$ cat src/rtl/chess_turn_controller.sv
// Turn sequencer and per-side game clock for timed chess, running on the 10 Hz OutClock.
// Optional per-move time bonus is compiled in with CHESS_TIME_INCREMENT_EN.
module chess_turn_controller #(
   parameter int TICKS_PER_SEC     = 10,
   parameter int TIME_SECONDS      = 300,
   parameter int TIME_WIDTH        = 10,
   parameter int INCREMENT_SECONDS = 2
) (
   input  logic                  OutClock,
   input  logic                  resetApp,
   input  logic                  StartGame,
   input  logic                  MoveDone,
   input  logic                  KingCaptured,
   output logic                  Player,
   output logic                  TurnActive,
   output logic [TIME_WIDTH-1:0] WhiteTime,
   output logic [TIME_WIDTH-1:0] BlackTime,
   output logic                  GameOver,
   output logic                  Winner
);

   localparam int SUB_W = (TICKS_PER_SEC > 1) ? $clog2(TICKS_PER_SEC) : 1;
   localparam int TW1   = TIME_WIDTH + 1;
   localparam logic [SUB_W-1:0]      SUB_LAST  = SUB_W'(TICKS_PER_SEC - 1);
   localparam logic [TIME_WIDTH-1:0] TIME_INIT = TIME_WIDTH'(TIME_SECONDS);

   typedef enum logic [1:0] {
      IDLE,
      WHITE_TURN,
      BLACK_TURN,
      GAME_OVER
   } state_t;

   state_t                state;
   logic [SUB_W-1:0]      SubCnt;
   logic [TIME_WIDTH-1:0] moverTime;
   logic                  subWrap;

   always_comb begin
      moverTime = Player ? WhiteTime : BlackTime;
      subWrap   = (SubCnt == SUB_LAST);
   end

`ifdef CHESS_TIME_INCREMENT_EN
   logic [TW1-1:0]        incSum;
   logic [TIME_WIDTH-1:0] bonusTime;

   always_comb begin
      incSum    = {1'b0, moverTime} + TW1'(INCREMENT_SECONDS);
      bonusTime = incSum[TIME_WIDTH] ? '1 : incSum[TIME_WIDTH-1:0];
   end
`endif

   always_ff @(posedge OutClock or posedge resetApp) begin
      if (resetApp) begin
         state      <= IDLE;
         Player     <= 1'b1;
         TurnActive <= 1'b0;
         GameOver   <= 1'b0;
         Winner     <= 1'b0;
         SubCnt     <= '0;
         WhiteTime  <= TIME_INIT;
         BlackTime  <= TIME_INIT;
      end else begin
         case (state)
            IDLE: begin
               if (StartGame) begin
                  state      <= WHITE_TURN;
                  Player     <= 1'b1;
                  TurnActive <= 1'b1;
                  SubCnt     <= '0;
               end
            end

            WHITE_TURN, BLACK_TURN: begin
               if (KingCaptured) begin
                  state      <= GAME_OVER;
                  TurnActive <= 1'b0;
                  GameOver   <= 1'b1;
                  Winner     <= Player;
               end else if (MoveDone) begin
                  // A decrement due on this edge is dropped: the new side starts a fresh second.
                  state  <= (state == WHITE_TURN) ? BLACK_TURN : WHITE_TURN;
                  Player <= ~Player;
                  SubCnt <= '0;
`ifdef CHESS_TIME_INCREMENT_EN
                  if (Player) WhiteTime <= bonusTime;
                  else        BlackTime <= bonusTime;
`endif
               end else begin
                  SubCnt <= subWrap ? '0 : SubCnt + 1'b1;
                  if (subWrap) begin
                     if (moverTime > TIME_WIDTH'(1)) begin
                        if (Player) WhiteTime <= moverTime - 1'b1;
                        else        BlackTime <= moverTime - 1'b1;
                     end else begin
                        if (Player) WhiteTime <= '0;
                        else        BlackTime <= '0;
                        state      <= GAME_OVER;
                        TurnActive <= 1'b0;
                        GameOver   <= 1'b1;
                        Winner     <= ~Player;
                     end
                  end
               end
            end

            GAME_OVER: begin
            end

            default: state <= IDLE;
         endcase
      end
   end

endmodule
$ cat config.mk
export PLATFORM = asap7
export DESIGN_NAME = chess_turn_controller
export DESIGN_NICKNAME = d
export VERILOG_FILES = /design/src/rtl/chess_turn_controller.sv
export SDC_FILE = /design/constraint.sdc
export NUM_CORES = 1
export LEC_CHECK = 0
export ABC_CLOCK_PERIOD_IN_PS = 370
export BUFFER_PORTS_ARGS = -buffer_cell BUFx2_ASAP7_75t_R
export CAP_MARGIN = 10
export CELL_PAD_IN_SITES_DETAIL_PLACEMENT = 2
export CELL_PAD_IN_SITES_GLOBAL_PLACEMENT = 2
export CORE_UTILIZATION = 33
export CORNER = BC
export CTS_BUF_LIST = BUFx16f_ASAP7_75t_R
export CTS_CLUSTER_SIZE = 8
export DETAILED_ROUTE_END_ITERATION = 8
export PLACE_DENSITY_LB_ADDON = 0.1
export SLEW_MARGIN = 20
export SYNTH_ARGS = -nofsm -noshare
export SYNTH_HDL_FRONTEND = slang
export SYNTH_SLANG_ARGS = --single-unit
$ cat constraint.sdc
# times in ps, capacitances in fF
create_clock -name OutClock -period 370 [get_ports OutClock]
set_input_delay 74 -clock OutClock [delete_from_list [all_inputs] [get_ports OutClock]]
set_output_delay 74 -clock OutClock [all_outputs]
set_load 0.5 [all_outputs]
$ cat asap7_excerpts/config.mk
# From asap7/config.mk (excerpt)
# The design's config.mk overrides what is set with ?=.
export DONT_USE_CELLS          = *x1p*_ASAP7* *xp*_ASAP7*
export DONT_USE_CELLS          += SDF* ICG*
export IO_PLACER_H             ?= M4
export IO_PLACER_V             ?= M5
export MIN_ROUTING_LAYER       ?= M2
export MIN_CLK_ROUTING_LAYER   ?= M4
export MAX_ROUTING_LAYER       ?= M7
$ cat asap7_excerpts/tech.lef
# From asap7/lef/asap7_tech_1x_201209.lef (excerpt)
LAYER M1
  TYPE ROUTING ;
  DIRECTION VERTICAL ;
  PITCH 0.036 ;
  WIDTH 0.018 ;
END M1
LAYER M2
  TYPE ROUTING ;
  DIRECTION HORIZONTAL ;
  WIDTH 0.018 ;
  PITCH 0.045 0.036 ;
END M2
LAYER M3
  TYPE ROUTING ;
  DIRECTION VERTICAL ;
  PITCH 0.036 ;
  WIDTH 0.018 ;
END M3
LAYER M4
  TYPE ROUTING ;
  DIRECTION HORIZONTAL ;
  PITCH 0.048 ;
  WIDTH 0.024 ;
END M4
LAYER M5
  TYPE ROUTING ;
  DIRECTION VERTICAL ;
  PITCH 0.048 ;
  WIDTH 0.024 ;
END M5
LAYER M6
  TYPE ROUTING ;
  DIRECTION HORIZONTAL ;
  PITCH 0.064 ;
  WIDTH 0.032 ;
END M6
LAYER M7
  TYPE ROUTING ;
  DIRECTION VERTICAL ;
  PITCH 0.064 ;
  WIDTH 0.032 ;
  TYPE ROUTING ;
  DIRECTION VERTICAL ;
END M7
# From asap7/lef/asap7sc7p5t_28_R_1x_220121a.lef (excerpt)
SITE asap7sc7p5t
  CLASS CORE ;
  SIZE 0.054 BY 0.270 ;
END asap7sc7p5t
$ cat asap7_excerpts/setRC.tcl
# From asap7/setRC.tcl (excerpt)
# Resistance in kohm and capacitance in fF, per um of wire. Final timing uses extracted values instead.
set_layer_rc -layer M2 -resistance 4.62311E-02 -capacitance 1.84542E-01
set_layer_rc -layer M3 -resistance 3.63251E-02 -capacitance 1.53955E-01
set_layer_rc -layer M4 -resistance 2.03083E-02 -capacitance 1.89434E-01
set_layer_rc -layer M5 -resistance 1.93005E-02 -capacitance 1.71593E-01
set_layer_rc -layer M6 -resistance 1.18619E-02 -capacitance 1.76146E-01
set_layer_rc -layer M7 -resistance 1.25311E-02 -capacitance 1.47030E-01
set_wire_rc -signal -resistance 3.23151E-02 -capacitance 1.73323E-01
set_wire_rc -clock -resistance 5.13971E-02 -capacitance 1.44549E-01
$ cat asap7_excerpts/cells.lib
/* Excerpt of the cell library that the flow read, with its values unchanged. Cells: for some kinds
   of gate, the type with the most total area after synthesis (run 1). Some cells of the worst setup
   path after layout (run 1) are included. Delay tables are given for some arcs of that path, cut to
   the rows and columns near its slews and loads. Where several tables fit an arc's edges, the
   slowest sets its delay; tables that set no delay on this path are left out. All files have the
   units and conditions of the first. Everything else is left out. */
/* asap7/lib/NLDM/asap7sc7p5t_AO_RVT_FF_nldm_211120.lib.gz */
library (asap7sc7p5t_AO_RVT_FF_nldm_211120) {
  delay_model : table_lookup;
  capacitive_load_unit (1,ff);
  leakage_power_unit : "1pW";
  time_unit : "1ps";
  voltage_unit : "1V";
  nom_temperature : 0;
  nom_voltage : 0.77;
  operating_conditions (PVT_0P77V_0C) {
    process : 1;
    temperature : 0;
    voltage : 0.77;
  }
  lu_table_template (delay_template_7x7_x1) {
    variable_1 : input_net_transition;
    variable_2 : total_output_net_capacitance;
  }
  cell (AO21x1_ASAP7_75t_R) {
    area : 0.08748;
    leakage_power () {
      value : 82.0151;
    }
    pin (Y) {
      direction : output;
      function : "(A1 * A2) + (B)";
      max_capacitance : 46.08;
      timing () {
        related_pin : "A1";
        timing_sense : positive_unate;
        timing_type : combinational;
        cell_fall (delay_template_7x7_x1) {
          index_1 ("40, 80");
          index_2 ("5.76, 11.52");
          values ( \
            "36.0342, 49.4996", \
            "42.2648, 55.7363" \
          );
        }
      }
    }
    pin (A1) {
      direction : input;
      capacitance : 0.620008;
    }
    pin (A2) {
      direction : input;
      capacitance : 0.634173;
    }
    pin (B) {
      direction : input;
      capacitance : 0.634463;
    }
  }
}
/* asap7/lib/NLDM/asap7sc7p5t_INVBUF_RVT_FF_nldm_220122.lib.gz */
library (asap7sc7p5t_INVBUF_RVT_FF_nldm_211120) {
  lu_table_template (delay_template_7x7_x1) {
    variable_1 : input_net_transition;
    variable_2 : total_output_net_capacitance;
  }
  cell (INVx1_ASAP7_75t_R) {
    area : 0.04374;
    leakage_power () {
      value : 32.6162;
    }
    pin (Y) {
      direction : output;
      function : "!A";
      max_capacitance : 46.08;
      timing () {
        related_pin : "A";
        timing_sense : negative_unate;
        timing_type : combinational;
        cell_fall (delay_template_7x7_x1) {
          index_1 ("10, 20, 40");
          index_2 ("11.52, 23.04, 46.08");
          values ( \
            "31.2557, 57.8164, 110.967", \
            "34.4354, 61.0358, 114.182", \
            "40.9069, 67.4718, 120.526" \
          );
        }
      }
    }
    pin (A) {
      direction : input;
      capacitance : 0.683716;
    }
  }
}
/* asap7/lib/NLDM/asap7sc7p5t_OA_RVT_FF_nldm_211120.lib.gz */
library (asap7sc7p5t_OA_RVT_FF_nldm_211120) {
  lu_table_template (delay_template_7x7_x1) {
    variable_1 : input_net_transition;
    variable_2 : total_output_net_capacitance;
  }
  cell (OAI22x1_ASAP7_75t_R) {
    area : 0.1458;
    leakage_power () {
      value : 120.078;
    }
    pin (Y) {
      direction : output;
      function : "(!A1 * !A2) + (!B1 * !B2)";
      max_capacitance : 46.08;
      timing () {
        related_pin : "B1";
        timing_sense : negative_unate;
        timing_type : combinational;
        when : "(A1 * A2 * !B2)";
        cell_rise (delay_template_7x7_x1) {
          index_1 ("20, 40, 80");
          index_2 ("0.72, 1.44, 2.88");
          values ( \
            "12.2839, 14.3653, 18.1812", \
            "15.2941, 17.7938, 22.257", \
            "19.7736, 22.8673, 28.218" \
          );
        }
      }
    }
    pin (A1) {
      direction : input;
      capacitance : 1.19764;
    }
    pin (A2) {
      direction : input;
      capacitance : 1.33519;
    }
    pin (B1) {
      direction : input;
      capacitance : 1.10439;
    }
    pin (B2) {
      direction : input;
      capacitance : 1.24926;
    }
  }
}
/* asap7/lib/NLDM/asap7sc7p5t_SIMPLE_RVT_FF_nldm_211120.lib.gz */
library (asap7sc7p5t_SIMPLE_RVT_FF_nldm_250407) {
  lu_table_template (delay_template_7x7) {
    variable_1 : input_net_transition;
    variable_2 : total_output_net_capacitance;
  }
  cell (AND2x2_ASAP7_75t_R) {
    area : 0.08748;
    cell_leakage_power : 91.3895;
    leakage_power () {
      value : 91.3895;
    }
    pin (Y) {
      direction : output;
      function : "(A * B)";
      max_capacitance : 92.16;
    }
    pin (A) {
      direction : input;
      capacitance : 0.565527;
    }
    pin (B) {
      direction : input;
      capacitance : 0.577011;
    }
  }
  cell (NAND2x1_ASAP7_75t_R) {
    area : 0.08748;
    pin (Y) {
      direction : output;
      function : "(!A) + (!B)";
      max_capacitance : 46.08;
      timing () {
        related_pin : "B";
        timing_sense : negative_unate;
        timing_type : combinational;
        cell_fall (delay_template_7x7) {
          index_1 ("40, 80");
          index_2 ("5.76, 11.52");
          values ( \
            "25.3686, 37.7962", \
            "32.2384, 48.427" \
          );
        }
      }
    }
    pin (A) {
      direction : input;
      capacitance : 1.07898;
    }
    pin (B) {
      direction : input;
      capacitance : 1.08055;
    }
  }
  cell (NAND3x1_ASAP7_75t_R) {
    area : 0.16038;
    pin (Y) {
      direction : output;
      function : "(!A) + (!B) + (!C)";
      max_capacitance : 46.08;
      timing () {
        related_pin : "B";
        timing_sense : negative_unate;
        timing_type : combinational;
        cell_rise (delay_template_7x7) {
          index_1 ("20, 40");
          index_2 ("5.76, 11.52, 23.04");
          values ( \
            "28.0145, 43.3992, 73.892", \
            "34.9429, 50.3349, 80.8865" \
          );
        }
      }
    }
    pin (A) {
      direction : input;
      capacitance : 1.42068;
    }
    pin (B) {
      direction : input;
      capacitance : 1.38196;
    }
    pin (C) {
      direction : input;
      capacitance : 1.33341;
    }
  }
}
/* asap7/lib/NLDM/asap7sc7p5t_SEQ_RVT_FF_nldm_220123.lib */
library (asap7sc7p5t_SEQ_RVT_FF_nldm_220123) {
  lu_table_template (delay_template_7x7) {
    variable_1 : input_net_transition;
    variable_2 : total_output_net_capacitance;
  }
  cell (DFFASRHQNx1_ASAP7_75t_R) {
    area : 0.37908;
    leakage_power () {
      value : 190.671;
    }
    pin (QN) {
      direction : output;
      function : "IQN";
      max_capacitance : 46.08;
      timing () {
        related_pin : "CLK";
        timing_sense : non_unate;
        timing_type : rising_edge;
        cell_rise (delay_template_7x7) {
          index_1 ("5, 10");
          index_2 ("0.72, 1.44, 2.88");
          values ( \
            "36.9439, 40.4758, 46.3054", \
            "38.459, 42.001, 47.8334" \
          );
        }
      }
    }
    pin (CLK) {
      direction : input;
      capacitance : 0.503152;
    }
    pin (D) {
      direction : input;
      capacitance : 0.623429;
    }
    pin (RESETN) {
      direction : input;
      capacitance : 0.802909;
    }
    pin (SETN) {
      direction : input;
      capacitance : 1.16446;
    }
    ff (IQN,IQNN) {
      clear : "!SETN";
      clocked_on : "CLK";
      next_state : "!D";
      preset : "!RESETN";
    }
  }
}
Use of the excerpt's cells after synthesis (run 1):

Instances and area
* DFFASRHQNx1: count 30, area 11.372 µm²
* OAI22x1: count 11, area 1.604 µm²
* AND2x2: count 17, area 1.487 µm²
* INVx1: count 33, area 1.443 µm²
* AO21x1: count 16, area 1.400 µm²
* NAND2x1: count 11, area 0.962 µm²
* NAND3x1: count 2, area 0.321 µm²
* types not in the excerpt (26): count 85, area 9.331 µm²
* all cells: count 205, area 27.921 µm²

Worst setup path after layout (run 1), arc by arc:

Extracted parasitics: loads include the wires, and delays are computed at the effective capacitance, not at the whole load.

* kind: flip-flop to flip-flop
* clock arrival at the launching flip-flop: 30.3 ps

Arc by arc
* DFFASRHQNx1: timing arc CLK to QN, edge in and out rise to rise, wire delay to the input 0.0 ps, input slew 7.4 ps, load capacitance 1.48 fF, arc delay 41.4 ps
* INVx1: timing arc A to Y, edge in and out rise to fall, wire delay to the input 0.1 ps, input slew 18.6 ps, load capacitance 12.07 fF, arc delay 34.8 ps
* AO21x1: timing arc A1 to Y, edge in and out fall to fall, wire delay to the input 1.1 ps, input slew 64.9 ps, load capacitance 6.45 fF, arc delay 41.4 ps
* NAND3x1: timing arc B to Y, edge in and out fall to rise, wire delay to the input 0.3 ps, input slew 36.7 ps, load capacitance 11.05 fF, arc delay 47.5 ps
* NAND2x1: timing arc B to Y, edge in and out rise to fall, wire delay to the input 0.4 ps, input slew 78.4 ps, load capacitance 6.99 fF, arc delay 34.9 ps
* OAI22x1: timing arc B1 to Y, edge in and out fall to rise, wire delay to the input 0.9 ps, input slew 50.6 ps, load capacitance 0.93 fF, arc delay 17.2 ps

* data arrival time: 250.3 ps
* required time: 385.3 ps
* setup slack: 135.1 ps

==> results of run 1 <==
==> worst register-to-register path, stage delays in order, from the launching register on <==
cell and delay [ps]:
DFFASRHQNx1 41, INVx1 35, AO21x1 42, NAND3x1 48, NAND2x1 35, OAI22x1 18
==> metal layers <==
layer  wire (µm)  share of wire [%]
M6             0                  0
M4            35                5.8
M7             0                  0
M2           261                 43
M3           296                 49
M5            15                2.5
==> cell usage in the layout, fill, tap and decap left out, drive strengths merged, types with 6 or more instances in the layout <==
cell,count
AND2,17
AND3,14
AND4,6
AO21,18
AOI21,6
BUF,35
DFFASRHQN,30
INV,36
NAND2,11
NOR2,6
OA21,6
OAI21,6
OAI22,11
OR3,6
TIEHI,30
XNOR2,6
==> state kept, by name, indices dropped and copies added, names as in the netlist <==
signal      count
Winner          1
WhiteTime      10
Player          1
GameOver        1
BlackTime      10
SubCnt          4
TurnActive      1
state           2
==> power groups by stage <==
stage | Sequential (µW) | Combinational [µW] | Clock (µW)
final | 97.2 | 24.2 | 182
after global routing | 97.2 | 25.9 | 187
after CTS | 97.2 | 24.5 | 184
after detailed placement | 98.6 | 24.4 | 0
after global placement | 98.5 | 24.4 | 0
after floorplan | 98.8 | 20.0 | 0
==> logic make-up after synthesis <==
kind of cell | after synthesis | synth area share, %
and+or+nand+nor | 69 | 23.9
DFF | 30 | 40.7
buffers and inverters | 43 | 8.88
other | 1 | 0.157
AOI/OAI and AO/OA | 55 | 22.2
xor gates and xnor gates | 7 | 4.07
==> area by class of cell <==
type	count	area (µm²)	area share [%]
clock buffer	5	1.60	4.71
clock inverter	3	0.160	0.471
inverter	33	1.44	4.24
multi-input combinational	131	14.0	41.2
sequential	30	11.4	33.4
tap	66	1.92	5.65
tie	30	1.31	3.85
timing repair buffer	30	2.22	6.51
==> per-stage QoR <==
stage          worst slack, ps  hold slack, ps  instances
3_3_place_gp               124            37.0        320
4_1_cts                    134            37.8        328
2_1_floorplan              152            35.7        234
3_5_place_dp               122            37.5        320
6_report                   135            37.4        328
5_1_grt                    124            39.0        328
==> worst max path at each step <==
| stage | from | end | depth (start not counted) |
|---|---|---|---|
| after detailed placement | MoveDone | BlackTime[6] | 6 |
| after floorplan | KingCaptured | WhiteTime[3] | 7 |
| final | Player | WhiteTime[2] | 5 |
| after CTS | Player | WhiteTime[2] | 5 |
| after global placement | MoveDone | BlackTime[6] | 6 |
| after global routing | Player | WhiteTime[2] | 5 |
==> flow_metrics.env, run 1 <==
export IMPL_outcome="finished, final reports clean"
export IMPL_ys_seq_area_share_pct=40.7
export IMPL_p_comb_share_pct=8.0
export IMPL_static_leakage_power_uw=0.0208
export IMPL_dieArea_um2=125
export IMPL_die_width_um=11.2
export IMPL_hold_buffers=0
export IMPL_drive_above_1_share_pct=29.8
export IMPL_cts_resized=0
export IMPL_die_h_um=11.2
export IMPL_r2r_start="Player"
export IMPL_yosysWarnings=1
export IMPL_peakVddDrop_mv=2.56
export IMPL_setup_tns_ps=0
export IMPL_finalSetupViolCount=0
export IMPL_synth_top_cells_by_count="INVx1 (33), DFFASRHQNx1 (30), AND2x2 (17)"
export IMPL_final_hold_violation_count=0
export IMPL_core_region_area_um2=81.3
export IMPL_clockRootBuffer="BUFx16f"
export IMPL_drtIter0Drc=52
export IMPL_internal_power_uw=227
export IMPL_p_clk_share_pct=59.9
export IMPL_swShare_pct=24.9
export IMPL_r2r_cells=5
export IMPL_arrival_ps=250
export IMPL_critPathLaunchType="register"
export IMPL_path_buf_inv=1
export IMPL_synth_area_um2=27.9
export IMPL_power_total_uw=303
export IMPL_sequentialPowerShare_pct=32.1
export IMPL_synth_top_cell_by_area="DFFASRHQNx1"
export IMPL_worstSetupPathType="reg -> reg"
export IMPL_busiest_layer="M2"
export IMPL_syn_to_final_growth_pct=22.0
export IMPL_globalRoute_totalOverflow=0
export IMPL_antennaDiodeCount=0
export IMPL_place_congestion=0.506
export IMPL_antenna_left=0
export IMPL_worstPathRequired_ps=385
export IMPL_period_needed_ps=235
export IMPL_synth_top_area_share_pct=40.7
export IMPL_syn_instance_count=205
export IMPL_num_io_pins=29
export IMPL_cts_setup_buffers=0
export IMPL_maxCapViolations=0
export IMPL_finalCritPeriodShare_pct=63.5
export IMPL_cts_buffer_depth=2
export IMPL_slew_limit_headroom_pct=75.5
export IMPL_grtUsagem4_pct=1.79
export IMPL_tightest_slew_ps=78.5
export IMPL_synth_distinct_cells=33
export IMPL_h_tree_depth=2
export IMPL_post_dp_hpwl_um=453
export IMPL_grt_use_total_pct=6.31
export IMPL_ys_seq_elements=30
export IMPL_hold_start="GameOver"
export IMPL_drc=0
export IMPL_synthArstFlopShare_pct=100
export IMPL_clkTransAtPathRegs_ps=7
export IMPL_clk_latency_ps=31
export IMPL_p_per_area_nw_per_um2=8900
export IMPL_synthFlopType="DFFASRHQNx1"
export IMPL_slew_viol_final=0
export IMPL_viasPerCell=6.11
export IMPL_rows=33
export IMPL_fmax_mhz=4260
export IMPL_rrSetupSlack_ps=135
export IMPL_worstSetupEndpointType="register"
export IMPL_grt_pass1_wl_um=995
export IMPL_holdPathEnd="GameOver"
export IMPL_syn_area_per_cell_um2=0.136
export IMPL_critical_path_top_delay_family="simple AND/OR/NAND/NOR gates"
export IMPL_p_sw_uw=75.5
export IMPL_cp_max_fo=14
export IMPL_synth_top_cells_by_area="DFFASRHQNx1 (41%), OAI22x1 (5.7%), AND2x2 (5.3%), INVx1 (5.2%), AO21x1 (5.0%)"
export IMPL_min_path_type="reg -> reg"
export IMPL_min_path_cells=1
export IMPL_nets=266
export IMPL_use_m2_pct=13.9
export IMPL_use_m3_pct=13.0
export IMPL_synth_most_common_cell="INVx1"
export IMPL_wl_um=608
export IMPL_wl_per_cell_um=1.85
export IMPL_crit_reg2reg_capture="WhiteTime[2]"
export IMPL_tritoncts="done"
export IMPL_fin_area_um2=34.1
export IMPL_crit_chain="INVx1 -> AO21x1 -> NAND3x1 -> NAND2x1 -> OAI22x1"
export IMPL_cpMaxStageDelayCell="NAND3x1"
export IMPL_fin_util_pct=41.9
export IMPL_finalClockSkew_ps=2.10
export IMPL_rsz0062_at_grt="no"
export IMPL_first_pass_iters=3
export IMPL_start_util_pct=34.3
export IMPL_grt_pass1_vias=2030
export IMPL_n_fill_cell=523
export IMPL_cts_buffers=5
export IMPL_portBuffers=28
export IMPL_cpPeakStageDelay_ps=47
export IMPL_cts_sinks=30
export IMPL_postPlaceCellArea_um2=32.3
export IMPL_vias=2004
export IMPL_grt_max_degree=31
Power figures use the tool's default switching activity.
==> inputs of run 2 (changes only) <==
Settings changed: ABC_AREA from default to 1, ABC_CLOCK_PERIOD_IN_PS 370 to 230.
Clock period 370 ps to 230 ps, I/O delays scaled along.
==> flow_metrics.env, run 2 <==
export IMPL_min_path_type="reg -> reg"
export IMPL_tritoncts="done"
export IMPL_synth_top_cells_by_count="INVx1 (41), NOR2x1 (33), NAND2x1 (31)"
export IMPL_die_h_um=11.3
export IMPL_crit_reg2reg_capture="BlackTime[4]"
export IMPL_cts_buffers=5
export IMPL_fin_area_um2=36.7
export IMPL_p_comb_share_pct=43.6
export IMPL_clockRootBuffer="BUFx16f"
export IMPL_p_per_area_nw_per_um2=24200
export IMPL_fmax_mhz=4480
export IMPL_finalClockSkew_ps=2.43
export IMPL_peakVddDrop_mv=5.24
export IMPL_syn_area_per_cell_um2=0.126
export IMPL_dieArea_um2=129
export IMPL_final_cells=366
export IMPL_tightest_slew_ps=88.9
export IMPL_finalCritPeriodShare_pct=97.0
export IMPL_use_m2_pct=13.0
export IMPL_synth_top_area_share_pct=39.5
export IMPL_syn_instance_count=228
export IMPL_slew_viol_final=0
export IMPL_first_pass_iters=2
export IMPL_internal_power_uw=547
export IMPL_holdPathEnd="GameOver"
export IMPL_r2r_cells=11
export IMPL_busiest_layer="M2"
export IMPL_pre_cts_ws_ps=8.53
export IMPL_use_m3_pct=11.4
export IMPL_core_region_area_um2=85.3
export IMPL_die_width_um=11.3
export IMPL_rows=34
export IMPL_grt_pass1_vias=1919
export IMPL_outcome="finished, final reports clean"
export IMPL_synthArstFlopShare_pct=100
export IMPL_min_path_cells=1
export IMPL_synthFlopType="DFFASRHQNx1"
export IMPL_final_cell_mix="INVx1 (42), NOR2x1 (31), DFFASRHQNx1 (30), TIEHIx1 (30), NAND2x1 (30)"
export IMPL_arrival_ps=240
export IMPL_hold_start="GameOver"
export IMPL_syn_to_final_growth_pct=27.4
export IMPL_synth_top_cells_by_area="DFFASRHQNx1 (40%), NOR2x1 (10%), NAND2x1 (9.4%), OAI21x1 (6.9%), INVx1 (6.2%)"
export IMPL_wl_per_cell_um=1.60
export IMPL_sequentialPowerShare_pct=23.9
export IMPL_grt_use_total_pct=5.77
export IMPL_drc=0
export IMPL_place_congestion=0.489
export IMPL_worstSetupEndpointType="register"
export IMPL_post_dp_hpwl_um=437
export IMPL_final_hold_violation_count=0
export IMPL_rrSetupSlack_ps=7
export IMPL_rsz0062_at_grt="yes"
export IMPL_viasPerCell=5.52
export IMPL_finalSetupViolCount=0
export IMPL_synth_most_common_cell="INVx1"
export IMPL_postPlaceCellArea_um2=34.2
export IMPL_antenna_left=0
export IMPL_slew_limit_headroom_pct=72.2
export IMPL_nets=303
export IMPL_p_clk_share_pct=32.5
export IMPL_p_sw_uw=341
export IMPL_num_io_pins=29
export IMPL_h_tree_depth=2
export IMPL_clk_latency_ps=32
export IMPL_synth_area_um2=28.8
export IMPL_grt_max_degree=31
export IMPL_portBuffers=28
export IMPL_antennaDiodeCount=0
export IMPL_fin_util_pct=43.0
export IMPL_critPathLaunchType="register"
export IMPL_top_regs="BlackTime (10), WhiteTime (10), SubCnt (4)"
export IMPL_start_util_pct=33.8
export IMPL_worstSetupPathType="reg -> reg"
export IMPL_r2r_start="Player"
export IMPL_final_setup_worst_slack_ps=6.92
export IMPL_grtUsagem4_pct=1.96
export IMPL_static_leakage_power_uw=0.0217
export IMPL_globalRoute_totalOverflow=0
export IMPL_synth_top_cell_by_area="DFFASRHQNx1"
export IMPL_maxCapViolations=0
export IMPL_cts_buffer_depth=2
export IMPL_final_common_cell="INVx1"
export IMPL_cts_sinks=30
export IMPL_dp_cells=354
export IMPL_vias=2020
export IMPL_clkTransAtPathRegs_ps=8
export IMPL_drive_above_1_share_pct=27.9
export IMPL_swShare_pct=38.4
export IMPL_ys_seq_area_share_pct=39.5
export IMPL_worstPathRequired_ps=247
export IMPL_yosysWarnings=1
export IMPL_n_fill_cell=582
export IMPL_hold_buffers=0
export IMPL_cp_max_fo=6
export IMPL_period_needed_ps=223
export IMPL_wl_um=584
export IMPL_drtIter0Drc=17
export IMPL_grt_pass1_wl_um=909
export IMPL_synth_distinct_cells=26
export IMPL_ys_seq_elements=30
export IMPL_setup_tns_ps=0
==> run 2: worst max-delay path: stages (launching register included) <==
cell         delay, ps
DFFASRHQNx1         48
BUFx6f              21
BUFx4f              16
NAND2x1             10
OAI21x1             11
INVx2               10
NOR2x2              12
NAND2x2             17
BUFx3               16
XOR2x2              24
NAND2x1             10
AOI21x1             10
==> run 2: power by group through the flow <==
stage | combinational (µW) | clock [µW] | sequential, µW
floorplan | 320 | 0 | 215
global placement | 368 | 0 | 214
detailed placement | 370 | 0 | 214
CTS | 371 | 290 | 212
global route | 409 | 298 | 214
finish | 387 | 288 | 213
==> run 2: per-stage QoR <==
| stage | power (µW) | hold WS [ps] |
|---|---|---|
| finish | 888 | 38.0 |
| global route | 922 | 39.3 |
| CTS | 874 | 38.2 |
| detailed placement | 585 | 37.9 |
| global placement | 582 | 37.8 |
| floorplan | 535 | 36.0 |
==> run 2: area by class of cell <==
cell class                      count  area (µm²)  share of cell area, %
Multi-Input combinational cell    144        14.8                   40.4
Sequential cell                    30        11.4                   31.0
Timing Repair Buffer               40        3.30                   8.99
Inverter                           47        2.19                   5.96
Tap cell                           68        1.98                   5.41
Clock buffer                        5        1.60                   4.37
Tie cell                           30        1.31                   3.58
Clock inverter                      2      0.0875                  0.239
==> run 2: worst max path at each step <==
stage / endpoint / cells after the start / slack (ps) / from
after floorplan: BlackTime[1] / 10 / 19 / Player
after global placement: state[1] / 12 / 9 / Player
after detailed placement: state[1] / 10 / 9 / Player
after CTS: state[1] / 10 / 5 / Player
after global routing: WhiteTime[4] / 11 / -3 / Player
final: BlackTime[4] / 11 / 7 / Player
==> run 2: routing by layer <==
| layer | part of all wire (%) | wire length, µm | up-vias |
|---|---|---|---|
| M1 | - | - | 803 |
| M2 | 42 | 248 | 1139 |
| M3 | 48 | 282 | 59 |
| M4 | 6.2 | 36 | 19 |
| M5 | 3.1 | 18 | 0 |
| M6 | 0 | 0 | 0 |
| M7 | 0 | 0 | - |
==> run 2: cells by family after synthesis <==
kind of cell	Yosys count	synth area share (%)
other	1	0.152
AO/OA/AOI/OAI	51	19.3
XOR/XNOR	4	2.28
AND/OR/NAND/NOR	89	29.4
buffers and inverters	53	9.42
flip-flops	30	39.5
==> run 2: timing repair <==
item / CTS / global route
gates resized for setup: 0 / 9
endpoints found under the setup margin: 0 / 6
setup buffers: 0 / 6
==> inputs of run 3 (changes only) <==
Settings changed: RECOVER_POWER from default to 100.
==> flow_metrics.env, run 3 (synthesis results as in run 2) <==
export IMPL_finalSetupViolCount=0
export IMPL_crit_reg2reg_capture="BlackTime[4]"
export IMPL_multi_input_area_um2=14.8
export IMPL_peakVddDrop_mv=5.24
export IMPL_m3_length_um=282
export IMPL_maxCapViolations=0
export IMPL_pre_cts_ws_ps=8.53
export IMPL_die_width_um=11.3
export IMPL_cpPeakStageDelay_ps=48
export IMPL_drive_above_1_share_pct=27.9
export IMPL_grt_use_total_pct=5.77
export IMPL_finalClockSkew_ps=2.43
export IMPL_power_total_uw=888
export IMPL_finalCritPeriodShare_pct=97.0
export IMPL_core_region_area_um2=85.3
export IMPL_r2r_cells=11
export IMPL_dieArea_um2=129
export IMPL_r2r_start="Player"
export IMPL_clkTransAtPathRegs_ps=8
export IMPL_critPathLaunchType="register"
export IMPL_drc=0
export IMPL_first_pass_iters=2
export IMPL_nets=303
export IMPL_top_regs="BlackTime (10), WhiteTime (10), SubCnt (4)"
export IMPL_min_path_type="reg -> reg"
export IMPL_antenna_left=0
export IMPL_portBuffers=28
export IMPL_m4_length_um=36
export IMPL_wl_per_cell_um=1.60
export IMPL_antennaDiodeCount=0
export IMPL_setup_worst_path_start="Player"
export IMPL_cts_sinks=30
export IMPL_die_h_um=11.3
export IMPL_arrival_ps=240
export IMPL_static_leakage_power_uw=0.0217
export IMPL_hold_slack_ps=38.0
export IMPL_worstSetupEndpointType="register"
export IMPL_rrSetupSlack_ps=7
export IMPL_cts_buffer_depth=2
export IMPL_worstPathRequired_ps=247
export IMPL_final_cell_mix="INVx1 (42), NOR2x1 (31), DFFASRHQNx1 (30), TIEHIx1 (30), NAND2x1 (30)"
export IMPL_globalRoute_totalOverflow=0
export IMPL_final_hold_violation_count=0
export IMPL_tightest_slew_ps=120
export IMPL_rsz0062_at_grt="yes"
export IMPL_fmax_mhz=4480
export IMPL_worst_path_most_repeated_cell="NAND2x1"
export IMPL_h_tree_depth=2
export IMPL_slew_viol_final=0
export IMPL_period_needed_ps=223
export IMPL_grt_max_degree=31
export IMPL_grt_pass1_wl_um=909
export IMPL_wl_um=584
export IMPL_grt_pass1_vias=1919
export IMPL_clk_latency_ps=32
export IMPL_drtIter0Drc=17
export IMPL_slew_limit_headroom_pct=62.6
export IMPL_min_path_cells=1
export IMPL_syn_to_final_growth_pct=27.4
export IMPL_tritoncts="done"
export IMPL_clockRootBuffer="BUFx16f"
export IMPL_final_common_cell="INVx1"
export IMPL_n_fill_cell=583
export IMPL_rows=34
export IMPL_post_dp_hpwl_um=437
export IMPL_p_per_area_nw_per_um2=24200
export IMPL_outcome="finished, final reports clean"
export IMPL_cts_buffers=5
export IMPL_drt_m2_wl_um=248
export IMPL_worstSetupPathType="reg -> reg"
export IMPL_cp_max_fo=6
export IMPL_setup_worst_path_end="BlackTime[4]"
export IMPL_cpMaxStageDelayCell="DFFASRHQNx1"
export IMPL_viasPerCell=5.52
export IMPL_num_io_pins=29
export IMPL_final_setup_worst_slack_ps=6.92
export IMPL_seqCellArea_um2=11.4
export IMPL_vias=2020
export IMPL_place_congestion=0.489
export IMPL_crit_chain="BUFx6f -> BUFx4f -> NAND2x1 -> OAI21x1 -> INVx2 -> NOR2x2 -> NAND2x2 -> BUFx3 -> XOR2x2 -> NAND2x1 -> AOI21x1"
export IMPL_start_util_pct=33.8
## run 3: changes by cell type in the layout (fill, tap and decap cells not counted)
cell	delta
BUFx3	-1
BUFx2	+1
## run 3: how the worst min path moves through the flow
stage                   from       end  slack [ps]
floorplan           GameOver  GameOver          36
global placement    GameOver  GameOver          38
detailed placement  GameOver  GameOver          38
CTS                 GameOver  GameOver          38
global route        MoveDone  state[0]          39
finish              GameOver  GameOver          38
## run 3: power by group
group	switching [µW]	total, µW	internal, µW
registers	21.4	213	191
clock network	89.1	288	199
logic	230	387	157
total	341	888	547
## run 3: timing repair
| action | CTS | global route |
|---|---|---|
| setup buffers | 0 | 6 |
| endpoints found under the setup margin | 0 | 6 |
| resized for setup | 0 | 9 |
| hold buffers | 0 | 0 |
## run 3: cell type report
class	count	share of cell area [%]
Sequential cell	30	31.0
Multi-Input combinational cell	144	40.5
Clock buffer	5	4.38
Clock inverter	2	0.239
Tie cell	30	3.58
Tap cell	68	5.41
Inverter	47	5.97
Timing Repair Buffer	40	8.95
## run 3: through the flow
stage / util, % / instance area (µm²) / instances / setup TNS (ps)
CTS: 42.2 / 35.9 / 361 / 0
floorplan: - / 30.0 / 257 / 0
finish: 43.0 / 36.7 / 366 / 0
global route: 43.0 / 36.7 / 366 / -11.3
detailed placement: 40.2 / 34.2 / 354 / 0
global placement: 40.2 / 34.2 / 354 / 0
## run 3: layer usage
layer	part of all wire, %	global-route usage, %	vias up
M1	-	-	803
M2	42	13.0	1139
M3	48	11.4	59
M4	6.2	1.96	19
M5	3.1	1.83	0
M6	0	0	0
M7	0	0	-
## run 3: critical path, delay by kind of cell (launching register included)
family | cells | cell delay [ps]
xor gates and xnor gates | 1 | 24
and+or+nand+nor | 4 | 49
buffers and inverters | 4 | 63
DFF | 1 | 48
AOI/OAI and AO/OA | 2 | 21
